<file path="src/rtl/parking_session_table.sv">
// Per-car entry timestamp table: reports parking duration on exit, flags entry/exit errors and tracks occupancy.
// Optional overstay scanner is built when OVERSTAY_SCAN_EN is defined.
module parking_session_table #(
  parameter int NUM_SLOTS = 15,
  parameter int ID_W      = 4,
  parameter int TS_W      = 16,
  parameter int MIN_DUR   = 1,
  parameter int CNT_W     = $clog2(NUM_SLOTS + 1)
) (
  input  logic             clk,
  input  logic             reset,
  input  logic [TS_W-1:0]  now,
  input  logic             entry_valid,
  input  logic [ID_W-1:0]  entry_id,
  input  logic             exit_valid,
  input  logic [ID_W-1:0]  exit_id,
  output logic             dur_valid,
  output logic [ID_W-1:0]  dur_id,
  output logic [TS_W-1:0]  dur_out,
  output logic [1:0]       entry_err,
  output logic [1:0]       exit_err,
  output logic [CNT_W-1:0] occupancy,
  output logic             full
`ifdef OVERSTAY_SCAN_EN
  ,
  input  logic [TS_W-1:0]  overstay_limit,
  output logic             overstay_valid,
  output logic [ID_W-1:0]  overstay_id
`endif
);

  localparam logic [ID_W-1:0] MAX_ID    = ID_W'(NUM_SLOTS);
  localparam logic [TS_W-1:0] MIN_DUR_V = TS_W'(MIN_DUR);

  logic [NUM_SLOTS-1:0] present_q, present_d;
  logic [TS_W-1:0]      ts_q [NUM_SLOTS];
  logic [TS_W-1:0]      ts_d [NUM_SLOTS];
  logic [CNT_W-1:0]     occupancy_q, occupancy_d;
  logic                 dur_valid_q, dur_valid_d;
  logic [ID_W-1:0]      dur_id_q, dur_id_d;
  logic [TS_W-1:0]      dur_out_q, dur_out_d;
  logic [1:0]           entry_err_q, entry_err_d;
  logic [1:0]           exit_err_q, exit_err_d;

  logic                 entry_id_ok, exit_id_ok, exit_ok, entry_ok;
  logic [NUM_SLOTS-1:0] entry_sel, exit_sel, exit_clr, entry_set, present_mid;
  logic [TS_W-1:0]      exit_ts, exit_age;

  // Session bookkeeping: exit is resolved first so a same-ID entry sees the freed slot.
  always_comb begin
    present_d   = present_q;
    ts_d        = ts_q;
    occupancy_d = occupancy_q;
    dur_valid_d = 1'b0;
    dur_id_d    = dur_id_q;
    dur_out_d   = dur_out_q;
    entry_err_d = 2'b00;
    exit_err_d  = 2'b00;
    exit_ts     = '0;

    entry_id_ok = (entry_id != '0) && (entry_id <= MAX_ID);
    exit_id_ok  = (exit_id != '0) && (exit_id <= MAX_ID);
    for (int i = 0; i < NUM_SLOTS; i++) begin
      entry_sel[i] = entry_valid && entry_id_ok && (entry_id == ID_W'(i + 1));
      exit_sel[i]  = exit_valid && exit_id_ok && (exit_id == ID_W'(i + 1));
      exit_ts      = exit_ts | ({TS_W{exit_sel[i]}} & ts_q[i]);
    end
    exit_ok  = |(exit_sel & present_q);
    exit_age = now - exit_ts;

    if (!exit_valid) begin
      exit_err_d = 2'b00;
    end else if (!exit_id_ok) begin
      exit_err_d = 2'b11;
    end else if (exit_ok) begin
      dur_valid_d = 1'b1;
      dur_id_d    = exit_id;
      dur_out_d   = (exit_age < MIN_DUR_V) ? MIN_DUR_V : exit_age;
    end else begin
      exit_err_d = 2'b10;
    end

    exit_clr    = exit_ok ? exit_sel : '0;
    present_mid = present_q & ~exit_clr;
    entry_ok    = entry_valid && entry_id_ok && ((entry_sel & present_mid) == '0);

    if (!entry_valid) begin
      entry_err_d = 2'b00;
    end else if (!entry_id_ok) begin
      entry_err_d = 2'b11;
    end else if (!entry_ok) begin
      entry_err_d = 2'b01;
    end else begin
      entry_err_d = 2'b00;
    end

    entry_set = entry_ok ? entry_sel : '0;
    present_d = present_mid | entry_set;
    for (int i = 0; i < NUM_SLOTS; i++) begin
      ts_d[i] = entry_set[i] ? now : ts_q[i];
    end
    occupancy_d = occupancy_q + CNT_W'(entry_ok) - CNT_W'(exit_ok);
  end

  // Table and response registers.
  always_ff @(posedge clk) begin
    if (reset) begin
      present_q   <= '0;
      occupancy_q <= '0;
      dur_valid_q <= 1'b0;
      dur_id_q    <= '0;
      dur_out_q   <= '0;
      entry_err_q <= 2'b00;
      exit_err_q  <= 2'b00;
      for (int i = 0; i < NUM_SLOTS; i++) begin
        ts_q[i] <= '0;
      end
    end else begin
      present_q   <= present_d;
      occupancy_q <= occupancy_d;
      dur_valid_q <= dur_valid_d;
      dur_id_q    <= dur_id_d;
      dur_out_q   <= dur_out_d;
      entry_err_q <= entry_err_d;
      exit_err_q  <= exit_err_d;
      for (int i = 0; i < NUM_SLOTS; i++) begin
        ts_q[i] <= ts_d[i];
      end
    end
  end

  assign dur_valid = dur_valid_q;
  assign dur_id    = dur_id_q;
  assign dur_out   = dur_out_q;
  assign entry_err = entry_err_q;
  assign exit_err  = exit_err_q;
  assign occupancy = occupancy_q;
  assign full      = (occupancy_q == CNT_W'(NUM_SLOTS));

`ifdef OVERSTAY_SCAN_EN
  logic [ID_W-1:0]      scan_ptr_q, scan_ptr_d;
  logic [NUM_SLOTS-1:0] reported_q, reported_d;
  logic                 overstay_valid_q, overstay_valid_d;
  logic [ID_W-1:0]      overstay_id_q, overstay_id_d;
  logic [NUM_SLOTS-1:0] scan_sel;
  logic [TS_W-1:0]      scan_ts, scan_age;
  logic                 scan_hit;

  // Round-robin scan; a slot leaving this cycle is skipped and its report flag re-armed.
  always_comb begin
    scan_ts = '0;
    for (int i = 0; i < NUM_SLOTS; i++) begin
      scan_sel[i] = (scan_ptr_q == ID_W'(i + 1));
      scan_ts     = scan_ts | ({TS_W{scan_sel[i]}} & ts_q[i]);
    end
    scan_age         = now - scan_ts;
    scan_hit         = (|(scan_sel & present_q & ~reported_q & ~exit_clr)) && (scan_age > overstay_limit);
    overstay_valid_d = scan_hit;
    overstay_id_d    = scan_hit ? scan_ptr_q : overstay_id_q;
    reported_d       = (reported_q & ~exit_clr) | (scan_hit ? scan_sel : '0);
    scan_ptr_d       = (scan_ptr_q >= MAX_ID) ? ID_W'(1) : scan_ptr_q + ID_W'(1);
  end

  // Scanner registers.
  always_ff @(posedge clk) begin
    if (reset) begin
      scan_ptr_q       <= ID_W'(1);
      reported_q       <= '0;
      overstay_valid_q <= 1'b0;
      overstay_id_q    <= '0;
    end else begin
      scan_ptr_q       <= scan_ptr_d;
      reported_q       <= reported_d;
      overstay_valid_q <= overstay_valid_d;
      overstay_id_q    <= overstay_id_d;
    end
  end

  assign overstay_valid = overstay_valid_q;
  assign overstay_id    = overstay_id_q;
`endif

endmodule

</file>
<file path="config.mk">
export PLATFORM = ihp-sg13g2
export DESIGN_NAME = parking_session_table
export DESIGN_NICKNAME = d
export VERILOG_FILES = /design/src/rtl/parking_session_table.sv
export SDC_FILE = /design/constraint.sdc
export NUM_CORES = 1
export LEC_CHECK = 0
export BUFFER_PORTS_ARGS = -buffer_cell sg13g2_buf_2
export CORE_MARGIN = 20
export CORE_UTILIZATION = 51
export CTS_CLUSTER_DIAMETER = 150
export DETAILED_ROUTE_END_ITERATION = 7
export PLACE_DENSITY = 0.74
export SLEW_MARGIN = 20
export SYNTH_ARGS = -nofsm -noshare
export SYNTH_HDL_FRONTEND = slang
export SYNTH_SLANG_ARGS = --single-unit
</file>
<file path="constraint.sdc">
create_clock -name clk -period 4.8 [get_ports clk]
set_clock_uncertainty 0.05 [all_clocks]
set_input_delay 0.24 -clock clk [delete_from_list [all_inputs] [get_ports clk]]
set_output_delay 0.24 -clock clk [all_outputs]
set_load 0.02 [all_outputs]
</file>
Yosys cells after proc, flatten, opt, wreduce, memory -nomap -nowiden
Cells that the tools add are included.
{ "classes": {"n_eq_ne": 31, "n_bitwise": 37, "mux": 8, "magnitude_cmp": 1, "n_addsub": 3, "reduce_logical": 41} }
{ "ops": {"columns": ["cell", "n"], "rows": [
  ["$and 16x16->16", 15],
  ["$or 16x16->16", 14],
  ["$eq 4x4->1 const B", 17],
  ["$and 15x15->15", 3],
  ["$logic_and 1x1->1", 33],
  ["$eq 4x3->1 const B", 8],
  ["$mux 15", 2],
  ["$eq 4x2->1 const B", 4],
  ["$lt 16x1->1 const B", 1],
  ["$mux 16", 1],
  ["$sub 16x16->16", 1],
  ["$logic_not 15->1", 1],
  ["$not 15->15", 1],
  ["$or 15x15->15", 1],
  ["$reduce_or 15->1", 1],
  ["$eq 4x1->1 const B", 2],
  ["$reduce_bool 4->1", 2],
  ["$mux 2", 3],
  ["$add 4x1->4", 1],
  ["$reduce_or 2->1", 2],
  ["$sub 4x1->4", 1],
  ["$not 1->1", 3],
  ["$reduce_and 3->1", 1],
  ["$reduce_or 3->1", 1],
  ["$mux 1", 2]
]} }
{ "word_totals": {"elab_cells": 143, "reg_bits": 284} }

Longest topological paths before layout
Gate-level depths: netlist of the first run.
{ "logic_depth": {"word_depth": 21, "depth_mapped": 19, "depth_no_buf": 13} }

Least setup slack after synthesis of the first run
No wires, ideal clock.
{ "synth_path": {"path_kind": "input -> register", "from": "in exit_id[0]", "to": "reg dur_out_q[0] (netlist: dur_out[0])", "arrival_ps": 2102, "t_required_ps": 4623, "slack_ps": 2520, "cell_stages": 17, "setup_ps": 127, "cell_sequence": "buf_8 buf_4 mux2_1 nand2b_1 o21ai_1 nor4_1 a21o_1 buf_2 a221oi_1 a221oi_1 buf_4 a21o_2 o21ai_1 and3_2 nor4_1 nand4_1 o21ai_1"} }
{ "synth_via": {"elab_chain_cells": 21} }
{ "synth_rtl": {"columns": ["item", "line", "source"], "rows": [
  ["start, declared", "16", "input logic [ID_W-1:0] exit_id,"],
  ["$reduce_bool 4->1", "62", "exit_id_ok = (exit_id != '0) && (exit_id <= MAX_ID);"],
  ["$logic_and 1x1->1 (2 in series)", "65", "exit_sel[i] = exit_valid && exit_id_ok && (exit_id == ID_W'(i + 1));"],
  ["$and 16x16->16", "66", "exit_ts = exit_ts | ({TS_W{exit_sel[i]}} & ts_q[i]);"],
  ["$or 16x16->16 (14 in series)", "66", null],
  ["$sub 16x16->16", "69", "exit_age = now - exit_ts;"],
  ["$lt 16x1->1", "78", "dur_out_d = (exit_age < MIN_DUR_V) ? MIN_DUR_V : exit_age;"],
  ["$mux 16", "78", null],
  ["end signal, assigned", "123", "dur_out_q <= dur_out_d;"],
  ["end, declared", "41", "logic [TS_W-1:0] dur_out_q, dur_out_d;"]
]} }
Several ways; a longest one is shown, not always the timed one.
A chain may end at the register's enable or synchronous reset.

Final worst setup path of the first run
{ "layout_path": {"from": "in exit_id[1]", "to": "reg ts_q[137] in the netlist's numbering"} }
{ "layout_via": {"elab_chain_cells": 12} }
{ "layout_rtl": {"columns": ["item", "line", "source"], "rows": [
  ["$reduce_bool 4->1", "62", null],
  ["$logic_and 1x1->1 (2 in series)", "65", null],
  ["$and 15x15->15", "68", "exit_ok = |(exit_sel & present_q);"],
  ["$reduce_or 15->1", "68", null],
  ["$mux 15 (*)", "83", "exit_clr = exit_ok ? exit_sel : '0;"],
  ["$not 15->15 (*)", "84", "present_mid = present_q & ~exit_clr;"],
  ["$and 15x15->15 (*)", "84", null],
  ["$and 15x15->15 (*)", "85", "entry_ok = entry_valid && entry_id_ok && ((entry_sel & present_mid) == '0);"],
  ["$logic_not 15->1 (*)", "85", null],
  ["$logic_and 1x1->1 (*)", "85", null],
  ["$mux 15 (*)", "97", "entry_set = entry_ok ? entry_sel : '0;"],
  ["end signal, assigned by index", "127", "ts_q[i] <= ts_d[i];"],
  ["end, declared", "36", "logic [TS_W-1:0] ts_q [NUM_SLOTS];"]
]} }
Every way passes the cells marked *; elsewhere a longest branch is shown, timed or not.

==> results.json, run 1 <==
{
  "cp.required_ns": 4.93,
  "start_kind": "input pin",
  "clk_latency_ns": 0.31,
  "firstDrtPassIters": 5,
  "gp_congestion": 0.5462,
  "slew_headroom_pct": 77.07,
  "crit_fanout": 8,
  "die_w_um": 274.0,
  "grt.total_usage_pct": 12.55,
  "yosysWarningCount": 1,
  "grt_pass1_wl_um": 109400,
  "nNetsFinal": 2285,
  "start_util_pct": 51.80,
  "final_common_cell": "nand2_1",
  "area_delta_synth_final_pct": 15.91,
  "avgSynthCellArea_um2": 15.18,
  "finalWorstSetupSlack_ns": 1.541,
  "detail_route.wl_per_cell_um": 32.46,
  "dp_hpwl_um": 55960,
  "setup_tns_ns": 0,
  "io_buffers": 57,
  "post-route-drc-count": 0,
  "cts_sinks": 284,
  "end_kind": "flip-flop",
  "post_synth_num_cell_types": 42,
  "grt-ovfl-total": 0,
  "synth.cell_area_um2": 27920,
  "status": "complete, no violations",
  "htree_levels": 3,
  "totalWireLength_um": 73360,
  "ys.flop_type": "dfrbpq_1",
  "p_leak_nw": 1490,
  "drv_fanout": 0,
  "vias": 14815,
  "path_clk_slew_ns": 0.03,
  "routed_via_density": 6.555,
  "synth-seq-cells": 284,
  "period_needed_ns": 3.259,
  "rsz0062_at_grt": "false",
  "cp_cell_sequence": "buf_2, buf_1, nand3b_1, buf_1, nor2b_2, nand2b_1, mux4_1, nor2b_1, a21oi_1, a21oi_2, nand2_2, or2_1, nor2_2, buf_1, buf_1, nand2_1, a21oi_1",
  "cts_setup_buffers": 0,
  "yosysSeqAreaShare_pct": 49.83,
  "boundaryPins": 58,
  "synthCells": 1839,
  "drive_above_1_share_pct": 7.035,
  "clock_path_buffers": 3,
  "setup_viol": 0,
  "postCtsResizedCells": 0,
  "tap_cells": 0,
  "hold_violations": 0,
  "rows": 61,
  "worst_pin_slew_ns": 0.5748,
  "fin_util_pct": 60.04,
  "hold_slack_ns": 0.05990,
  "post-place-ws_ns": 1.342,
  "slowest_delay_ns": 0.31,
  "slowest_stage": "buf_1",
  "finalCritPeriodShare_pct": 67.89,
  "die_area_um2": 75070,
  "cts_tree": "done",
  "max_freq_mhz": 306.9,
  "coreArea_um2": 53900,
  "root_buffer": "buf_8",
  "cts-buffers-inserted": 45,
  "drt_iter0_drc": 1144,
  "die_h_um": 274.0,
  "grt_pass1_vias": 14298,
  "ant_nets": 0,
  "critPathKind": "in -> reg",
  "crit_top_cell": "buf_1",
  "diodes": 0,
  "mostFrequentLayoutCells": "560 x nand2_1, 284 x dfrbpq_1, 284 x tiehi",
  "power_density_nw_per_um2": 171.1,
  "cap_violations": 0,
  "holdCritPathClass": "in -> reg",
  "grt_max_degree": 9,
  "arrival_ns": 3.38,
  "drv_slew": 0,
  "vdd.ir_drop.worst_v": 0.003273,
  "antenna_found_initial": 0,
  "cts_hold_buf": 0
}
-- worst paths after layout --
kind,end,cells past startpoint,from,slack (ns)
worst min-delay path,dur_id[3],2,reset,0.06
worst max-delay path,ts_q[137],17,exit_id[1],1.54
worst max register to register,dur_out[12],14,ts_q[99],2.04
worst min register to register,dur_out[8],2,dur_out[8],0.24
-- where the power goes --
part           internal, W  switching, W
Sequential         0.00323    0.00000786
Clock              0.00135      0.000726
Combinational    0.0000552      0.000171
-- registers in the layout (all words and copies together), names as in the netlist --
signal,count
dur_id,4
dur_out,16
dur_valid,1
entry_err,2
exit_err,2
occupancy,4
present_q,15
ts_q,240
-- logic make-up (layout without fill, tap and decap cells) --
family,Yosys count,in the layout,share of synthesized area [%]
compound gates,453,453,15.90
xor+xnor,27,27,1.404
buf+inv,195,333,6.239
flops,284,284,49.83
mux,12,12,0.8514
other cells,1,284,0.02600
simple gates,867,867,25.75
-- through the flow --
stage | instances | cell area (µm²) | total power (W)
2_1_floorplan | 2122 | 29980 | 0.003418
3_3_place_gp | 2210 | 30330 | 0.003476
3_5_place_dp | 2210 | 30330 | 0.003480
4_1_cts | 2260 | 32360 | 0.005519
5_1_grt | 2260 | 32360 | 0.005631
6_report | 2260 | 32360 | 0.005538
-- routing by layer --
layer	routed length, µm	part of all wire [%]	vias up	GRT usage, %
Metal5	176	0.24	-	0
Metal4	6251	8.5	22	0.8990
Metal3	32910	45	788	20.04
Metal2	34020	46	6963	30.44
Metal1	-	-	7042	-
-- critical path: cells and delay by family --
| kind | cells | cell delay [ns] |
|---|---|---|
| simple gates | 8 | 1.50 |
| compound gates | 3 | 0.38 |
| mux | 1 | 0.17 |
| buf+inv | 5 | 1.09 |
-- layout make-up --
| type | instances | area, µm² |
|---|---|---|
| Sequential cell | 284 | 13910 |
| Clock buffer | 49 | 2027 |
| Tie cell | 284 | 2061 |
| Multi-Input combinational cell | 1359 | 12260 |
| Clock inverter | 1 | 10.89 |
| Fill cell | 2868 | 21540 |
| Timing Repair Buffer | 246 | 1891 |
| Inverter | 37 | 201.4 |
-- cells in the mapped netlist (17+ instances only) --
cell	count	area share (%)
xnor2_1	21	1.1
and3_1	24	1.1
o21ai_1	48	1.6
inv_1	37	0.72
a21oi_1	279	9.1
dfrbpq_1	284	50
buf_1	96	2.5
nor2_2	27	1.1
a22oi_1	93	3.6
nor3_1	27	0.88
nand2b_1	19	0.62
nor2_1	56	1.5
nand4_1	36	1.4
and4_1	17	0.88
and2_1	19	0.62
nand2_1	560	15
buf_2	40	1.3
nand3_1	21	0.68
Note: power is estimated with default switching activity, not from simulation.
==> run 2, diff against run 1 <==
==> constraint.sdc (replaced) <==
create_clock -name clk -period 3.34 [get_ports clk]
set_clock_uncertainty 0.05 [all_clocks]
set_input_delay 0.167 -clock clk [delete_from_list [all_inputs] [get_ports clk]]
set_output_delay 0.167 -clock clk [all_outputs]
set_load 0.02 [all_outputs]
==> run 2 against run 1 <==
Net effect: global-route usage up 0.14 points; sequential share of layout area down 0.37 points; cell area up 0.86%; total power up 44%; critical path depth unchanged; final cell count up 1.3%; die area unchanged; non-clock buffer count up 29; sequential cell count unchanged; clock-buffer cell count unchanged; core utilization up 0.51 points; combinational power up 47%; largest power group unchanged; highest routed layer unchanged.
==> results.json, run 2 (synthesized netlist as in run 1, its figures left out) <==
{
  "status": "complete, no violations",
  "crit_fanout": 7,
  "routed_via_density": 6.586,
  "power_density_nw_per_um2": 244.1,
  "worst_pin_slew_ns": 0.5307,
  "min_from": "entry_id[1]",
  "mostFrequentLayoutCells": "560 x nand2_1, 284 x dfrbpq_1, 284 x tiehi",
  "p_leak_nw": 1482,
  "area_delta_synth_final_pct": 16.90,
  "cts_tree": "done",
  "slew_headroom_pct": 78.83,
  "die_area_um2": 75070,
  "rr_worst_depth": 13,
  "r2r-end": "dur_out[12]",
  "grt_max_degree": 9,
  "cap_violations": 0,
  "boundaryPins": 58,
  "io_buffers": 57,
  "grt-ovfl-total": 0,
  "holdPathStages": 2,
  "vdd.ir_drop.worst_v": 0.008399,
  "tap_cells": 0,
  "drive_above_1_share_pct": 8.082,
  "max_freq_mhz": 358.6,
  "fin_util_pct": 60.56,
  "hold_violations": 0,
  "die_w_um": 274.0,
  "final_common_cell": "nand2_1",
  "period_needed_ns": 2.789,
  "totalWireLength_um": 74380,
  "rrSetupSlack_ns": 0.77,
  "drv_slew": 0,
  "cts-buffers-inserted": 45,
  "nFillCells": 2848,
  "drv_fanout": 0,
  "die_h_um": 274.0,
  "setup_viol": 0,
  "ant_nets": 0,
  "antenna_found_initial": 0,
  "clk_latency_ns": 0.32,
  "switchingPower_w": 0.001309,
  "r2r_start": "ts_q[19]",
  "nNetsFinal": 2314,
  "root_buffer": "buf_8",
  "gp_congestion": 0.5395,
  "arrival_ns": 2.92,
  "htree_levels": 3,
  "hold_slack_ns": 0.02794,
  "clockPowerShare_pct": 37.4,
  "cts_setup_buffers": 0,
  "finalCritPeriodShare_pct": 83.50,
  "swShare_pct": 16.42,
  "grt_pass1_wl_um": 109600,
  "postCtsResizedCells": 0,
  "grt.total_usage_pct": 12.70,
  "rows": 61,
  "seqPwrFrac_pct": 58.4,
  "diodes": 0,
  "dp_hpwl_um": 56500,
  "top_register": "ts_q",
  "clock_path_buffers": 3,
  "firstDrtPassIters": 5,
  "critPathKind": "in -> reg",
  "setup_tns_ns": 0,
  "vias": 15075,
  "largest_reg_flops": 240,
  "post-route-drc-count": 0,
  "hold_path_end": "entry_err[1]",
  "coreArea_um2": 53900,
  "cp.required_ns": 3.47,
  "end_kind": "flip-flop",
  "rsz0062_at_grt": "false",
  "holdCritPathClass": "in -> reg",
  "drt_iter0_drc": 1331,
  "cts_hold_buf": 0,
  "start_util_pct": 51.80,
  "p_int_w": 0.006659,
  "path_clk_slew_ns": 0.03,
  "pwr-share-comb_pct": 4.2,
  "cts_sinks": 284,
  "grt_pass1_vias": 14262,
  "detail_route.wl_per_cell_um": 32.49,
  "start_kind": "input pin"
}
run 2: power by group through the flow:
stage	clock network, W	registers [W]	logic (W)
final	0.00298	0.00465	0.000333
after global routing	0.00310	0.00465	0.000361
after CTS	0.00297	0.00465	0.000317
after detailed placement	0	0.00469	0.000316
after global placement	0	0.00469	0.000311
after floorplan	0	0.00469	0.000221
run 2: layout make-up:
class / count / area, µm² / share of cell area, %
tie: 284 / 2061 / 6.315
clock inverter: 1 / 10.89 / 0.03335
sequential: 284 / 13910 / 42.62
inverter: 37 / 201.4 / 0.6170
clock buffer: 49 / 2027 / 6.209
timing repair buffer: 275 / 2168 / 6.643
multi-input combinational: 1359 / 12260 / 37.56
run 2: how the worst max path moves through the flow:
stage,endpoint,slack (ns),from,cells after the start
after CTS,dur_out[12],0.67,exit_id[0],17
after global placement,dur_out[0],0.40,exit_id[0],17
after global routing,dur_out[12],0.39,exit_id[0],17
after floorplan,dur_out[0],1.13,exit_id[0],17
final,dur_out[12],0.55,exit_id[0],17
after detailed placement,dur_out[12],0.32,exit_id[0],17
run 2: through the flow:
| step | power, W | area (µm²) | setup WS [ns] | std cells |
|---|---|---|---|---|
| floorplan | 0.004912 | 29980 | 1.133 | 2122 |
| global placement | 0.005003 | 30600 | 0.3979 | 2239 |
| detailed placement | 0.005008 | 30600 | 0.3226 | 2239 |
| CTS | 0.007940 | 32640 | 0.6713 | 2289 |
| global route | 0.008111 | 32640 | 0.3945 | 2289 |
| finish | 0.007969 | 32640 | 0.5513 | 2289 |
run 2: metal layers:
| metal | GRT usage, % | share of wire, % | routed length, µm | vias up |
|---|---|---|---|---|
| Metal5 | 0.06791 | 0.43 | 321 | - |
| Metal4 | 0.8250 | 9.0 | 6669 | 34 |
| Metal3 | 20.30 | 45 | 33190 | 857 |
| Metal2 | 30.75 | 46 | 34200 | 7097 |
| Metal1 | - | - | - | 7087 |
run 2: worst max-delay path: stages:
cell	delay (ns)
buf_2	0.09
buf_1	0.14
or2_1	0.19
buf_1	0.18
nor3_1	0.08
nor4_1	0.28
nand4_1	0.31
nor2_2	0.14
a221oi_1	0.06
a221oi_1	0.27
buf_1	0.19
a21oi_2	0.11
a22oi_1	0.25
o21ai_1	0.15
o21ai_1	0.07
mux2_1	0.18
o21ai_1	0.04
==> run 3, diff against run 2 <==
--- a/config.mk
+++ b/config.mk
@@ -5,6 +5,7 @@
 export SDC_FILE = /design/constraint.sdc
 export NUM_CORES = 1
 export LEC_CHECK = 0
+export ABC_AREA = 1
 export BUFFER_PORTS_ARGS = -buffer_cell sg13g2_buf_2
 export CORE_MARGIN = 20
 export CORE_UTILIZATION = 51
==> constraint.sdc (replaced) <==
create_clock -name clk -period 2.7 [get_ports clk]
set_clock_uncertainty 0.05 [all_clocks]
set_input_delay 0.135 -clock clk [delete_from_list [all_inputs] [get_ports clk]]
set_output_delay 0.135 -clock clk [all_outputs]
set_load 0.02 [all_outputs]
==> run 3 against run 2 <==
Net effect: worst setup slack worse by 0.39 ns; via count down 8.4%; largest power group unchanged; critical path depth is 1 higher; synthesized cell count shrank 0.65%.
==> results.json, run 3 <==
{
  "routed_via_density": 5.901,
  "yosysWarningCount": 1,
  "yosysSeqAreaShare_pct": 51.62,
  "path_clk_slew_ns": 0.03,
  "p_int_w": 0.008304,
  "cap_violations": 0,
  "nNetsFinal": 2364,
  "synthCells": 1827,
  "htree_levels": 3,
  "swShare_pct": 16.32,
  "clockPowerShare_pct": 36.9,
  "cp_cell_sequence": "buf_2, dlygate4sd3_1, inv_2, nor3_2, nand2_2, buf_1, buf_1, nand3_1, nand4_1, nor4_1, nand2_1, inv_1, buf_2, nand2_1, buf_2, buf_1, o21ai_1, a21oi_1",
  "diodes": 0,
  "die_h_um": 269.9,
  "area_delta_synth_final_pct": 20.54,
  "holdCritPathClass": "in -> reg",
  "crit_family": "buffers and inverters",
  "arrival_ns": 2.66,
  "setup_tns_ns": 0,
  "vias": 13802,
  "placed_area_um2": 30330,
  "status": "complete, no violations",
  "seqPwrFrac_pct": 58.4,
  "finalCritPeriodShare_pct": 93.97,
  "root_buffer": "buf_8",
  "crit_fanout": 8,
  "cts_tree": "done",
  "tap_cells": 0,
  "synthTopCellsByArea": "dfrbpq_1 52%, a21oi_1 9.5%, o21ai_1 9.2%, inv_1 5.7%, nand2_1 4.4%",
  "p_leak_nw": 1388,
  "pwr-share-comb_pct": 4.6,
  "rows": 60,
  "gp_congestion": 0.4906,
  "drv_slew": 0,
  "synth-seq-cells": 284,
  "dp_hpwl_um": 50150,
  "synth.cell_area_um2": 26950,
  "start_kind": "input pin",
  "end_kind": "flip-flop",
  "clk_latency_ns": 0.31,
  "grt-ovfl-total": 0,
  "firstDrtPassIters": 5,
  "io_buffers": 57,
  "slowest_stage": "dlygate4sd3_1",
  "synth_comb_area_leader": "compound AO/OA/AOI/OAI gates",
  "die_w_um": 269.9,
  "hold_violations": 0,
  "grt_max_degree": 9,
  "synth_compound_area_share_pct": 21.11,
  "drive_above_1_share_pct": 11.16,
  "detail_route.wl_per_cell_um": 27.45,
  "drv_fanout": 0,
  "drt_iter0_drc": 957,
  "power_density_nw_per_um2": 305.4,
  "cts-buffers-inserted": 45,
  "synth_mux_area_share_pct": 0,
  "coreArea_um2": 52040,
  "rsz0062_at_grt": "false",
  "cts_sinks": 284,
  "synth_most_common_cell": "dfrbpq_1",
  "setup_viol": 0,
  "grt_pass1_vias": 13438,
  "boundaryPins": 58,
  "cp.required_ns": 2.82,
  "ys.flop_type": "dfrbpq_1",
  "yosys.area.top_type_share_pct": 51.62,
  "clock_path_buffers": 3,
  "final_cells": 2339,
  "slew_headroom_pct": 84.81,
  "slowest_delay_ns": 0.39,
  "worst-path-buf-inv": 9,
  "start_util_pct": 51.80,
  "post-route-drc-count": 0,
  "critPathKind": "in -> reg",
  "switchingPower_w": 0.001620,
  "post_synth_num_cell_types": 35,
  "mostFrequentLayoutCells": "284 x dfrbpq_1, 284 x tiehi, 283 x inv_1, 283 x a21oi_1, 272 x o21ai_1",
  "max_freq_mhz": 394.1,
  "largest_reg_flops": 240,
  "antenna_found_initial": 0,
  "synth_top_area_cell": "dfrbpq_1",
  "period_needed_ns": 2.537,
  "fin_area_um2": 32490,
  "dp.cells": 2281,
  "grt_pass1_wl_um": 96430,
  "synthXorXnorAreaFrac_pct": 1.077,
  "synth_commonest_cells": "284 x dfrbpq_1, 283 x a21oi_1, 283 x inv_1, 272 x o21ai_1, 164 x nand2_1",
  "vdd.ir_drop.worst_v": 0.007623,
  "worst_pin_slew_ns": 0.3808,
  "top_register": "ts_q",
  "totalWireLength_um": 64210,
  "avgSynthCellArea_um2": 14.75,
  "grt.total_usage_pct": 11.41,
  "die_area_um2": 72840,
  "ant_nets": 0,
  "yosys.area_share.simple_pct": 14.56
}
## run 3: cell types whose count changed after synthesis, moves of 18 or more
| cell | delta |
|---|---|
| a22oi_1 | -57 |
| nand3_1 | +30 |
| inv_1 | +246 |
| buf_1 | +31 |
| o21ai_1 | +224 |
| and3_1 | -24 |
| nand2_1 | -396 |
| buf_2 | -33 |
| nand4_1 | -18 |
| nor2_1 | +34 |
| nand2_2 | +30 |
## run 3: worst min-delay path, cell delays in order
cell	delay, ns
buf_2	0.10
inv_4	0.05
nand3_1	0.04
nor3_1	0.04
## run 3: final timing paths
kind / slack (ns) / startpoint / depth (start not counted) / end
min reg2reg: 0.24 / ts_q[27] / 2 / ts_q[27]
max reg2reg: 0.47 / ts_q[176] / 26 / dur_out[0]
min: 0.03 / exit_id[2] / 4 / exit_err[0]
max: 0.16 / exit_valid / 18 / ts_q[117]
## run 3: per-layer routing
layer / vias to the layer above / track usage (%) / routed length (µm)
Metal1: 6917 / - / -
Metal4: 11 / 0.9004 / 4831
Metal5: - / 0 / 87
Metal3: 546 / 17.91 / 27770
Metal2: 6328 / 27.98 / 31520
## run 3: power by group through the flow
stage / clock network [W] / logic, W / registers (W)
2_1_floorplan: 0 / 0.000299 / 0.00585
6_report: 0.00367 / 0.000460 / 0.00580
3_5_place_dp: 0 / 0.000437 / 0.00585
4_1_cts: 0.00367 / 0.000444 / 0.00580
3_3_place_gp: 0 / 0.000428 / 0.00584
5_1_grt: 0.00382 / 0.000510 / 0.00580
## run 3: area by class of cell
type / count / area (µm²)
clock buffer: 49 / 2027
tie: 284 / 2061
clock inverter: 1 / 10.89
multi-input combinational: 1090 / 9921
timing repair buffer: 332 / 2863
inverter: 299 / 1696
fill: 2743 / 19540
sequential: 284 / 13910
## run 3: repair_timing
| action | CTS | global route |
|---|---|---|
| resized for setup | 0 | 3 |
| hold buffers | 6 | 0 |
| setup buffers | 0 | 2 |
| setup endpoints to repair | 0 | 4 |
| endpoints found under the hold margin | 9 | 0 |
## run 3: cell families (layout without fill, tap and decap cells)
logic type      after synthesis  after routing
flops                       284            284
other cells                   1            284
buf+inv                     452            681
simple gates                460            460
xor+xnor                     20             20
compound gates              610            610
## run 3: through the flow
stage / setup WS, ns / total power, W / hold slack, ns / util [%]
after global routing: 0.003856 / 0.01013 / 0.004400 / 62.44
final: 0.1628 / 0.009924 / 0.02876 / 62.44
after CTS: 0.06202 / 0.009916 / 0.0004196 / 62.38
after floorplan: 0.5130 / 0.006144 / 0.1893 / -
after global placement: 0.04268 / 0.006272 / 0.2246 / 58.28
after detailed placement: 0.02951 / 0.006283 / 0.2303 / 58.28
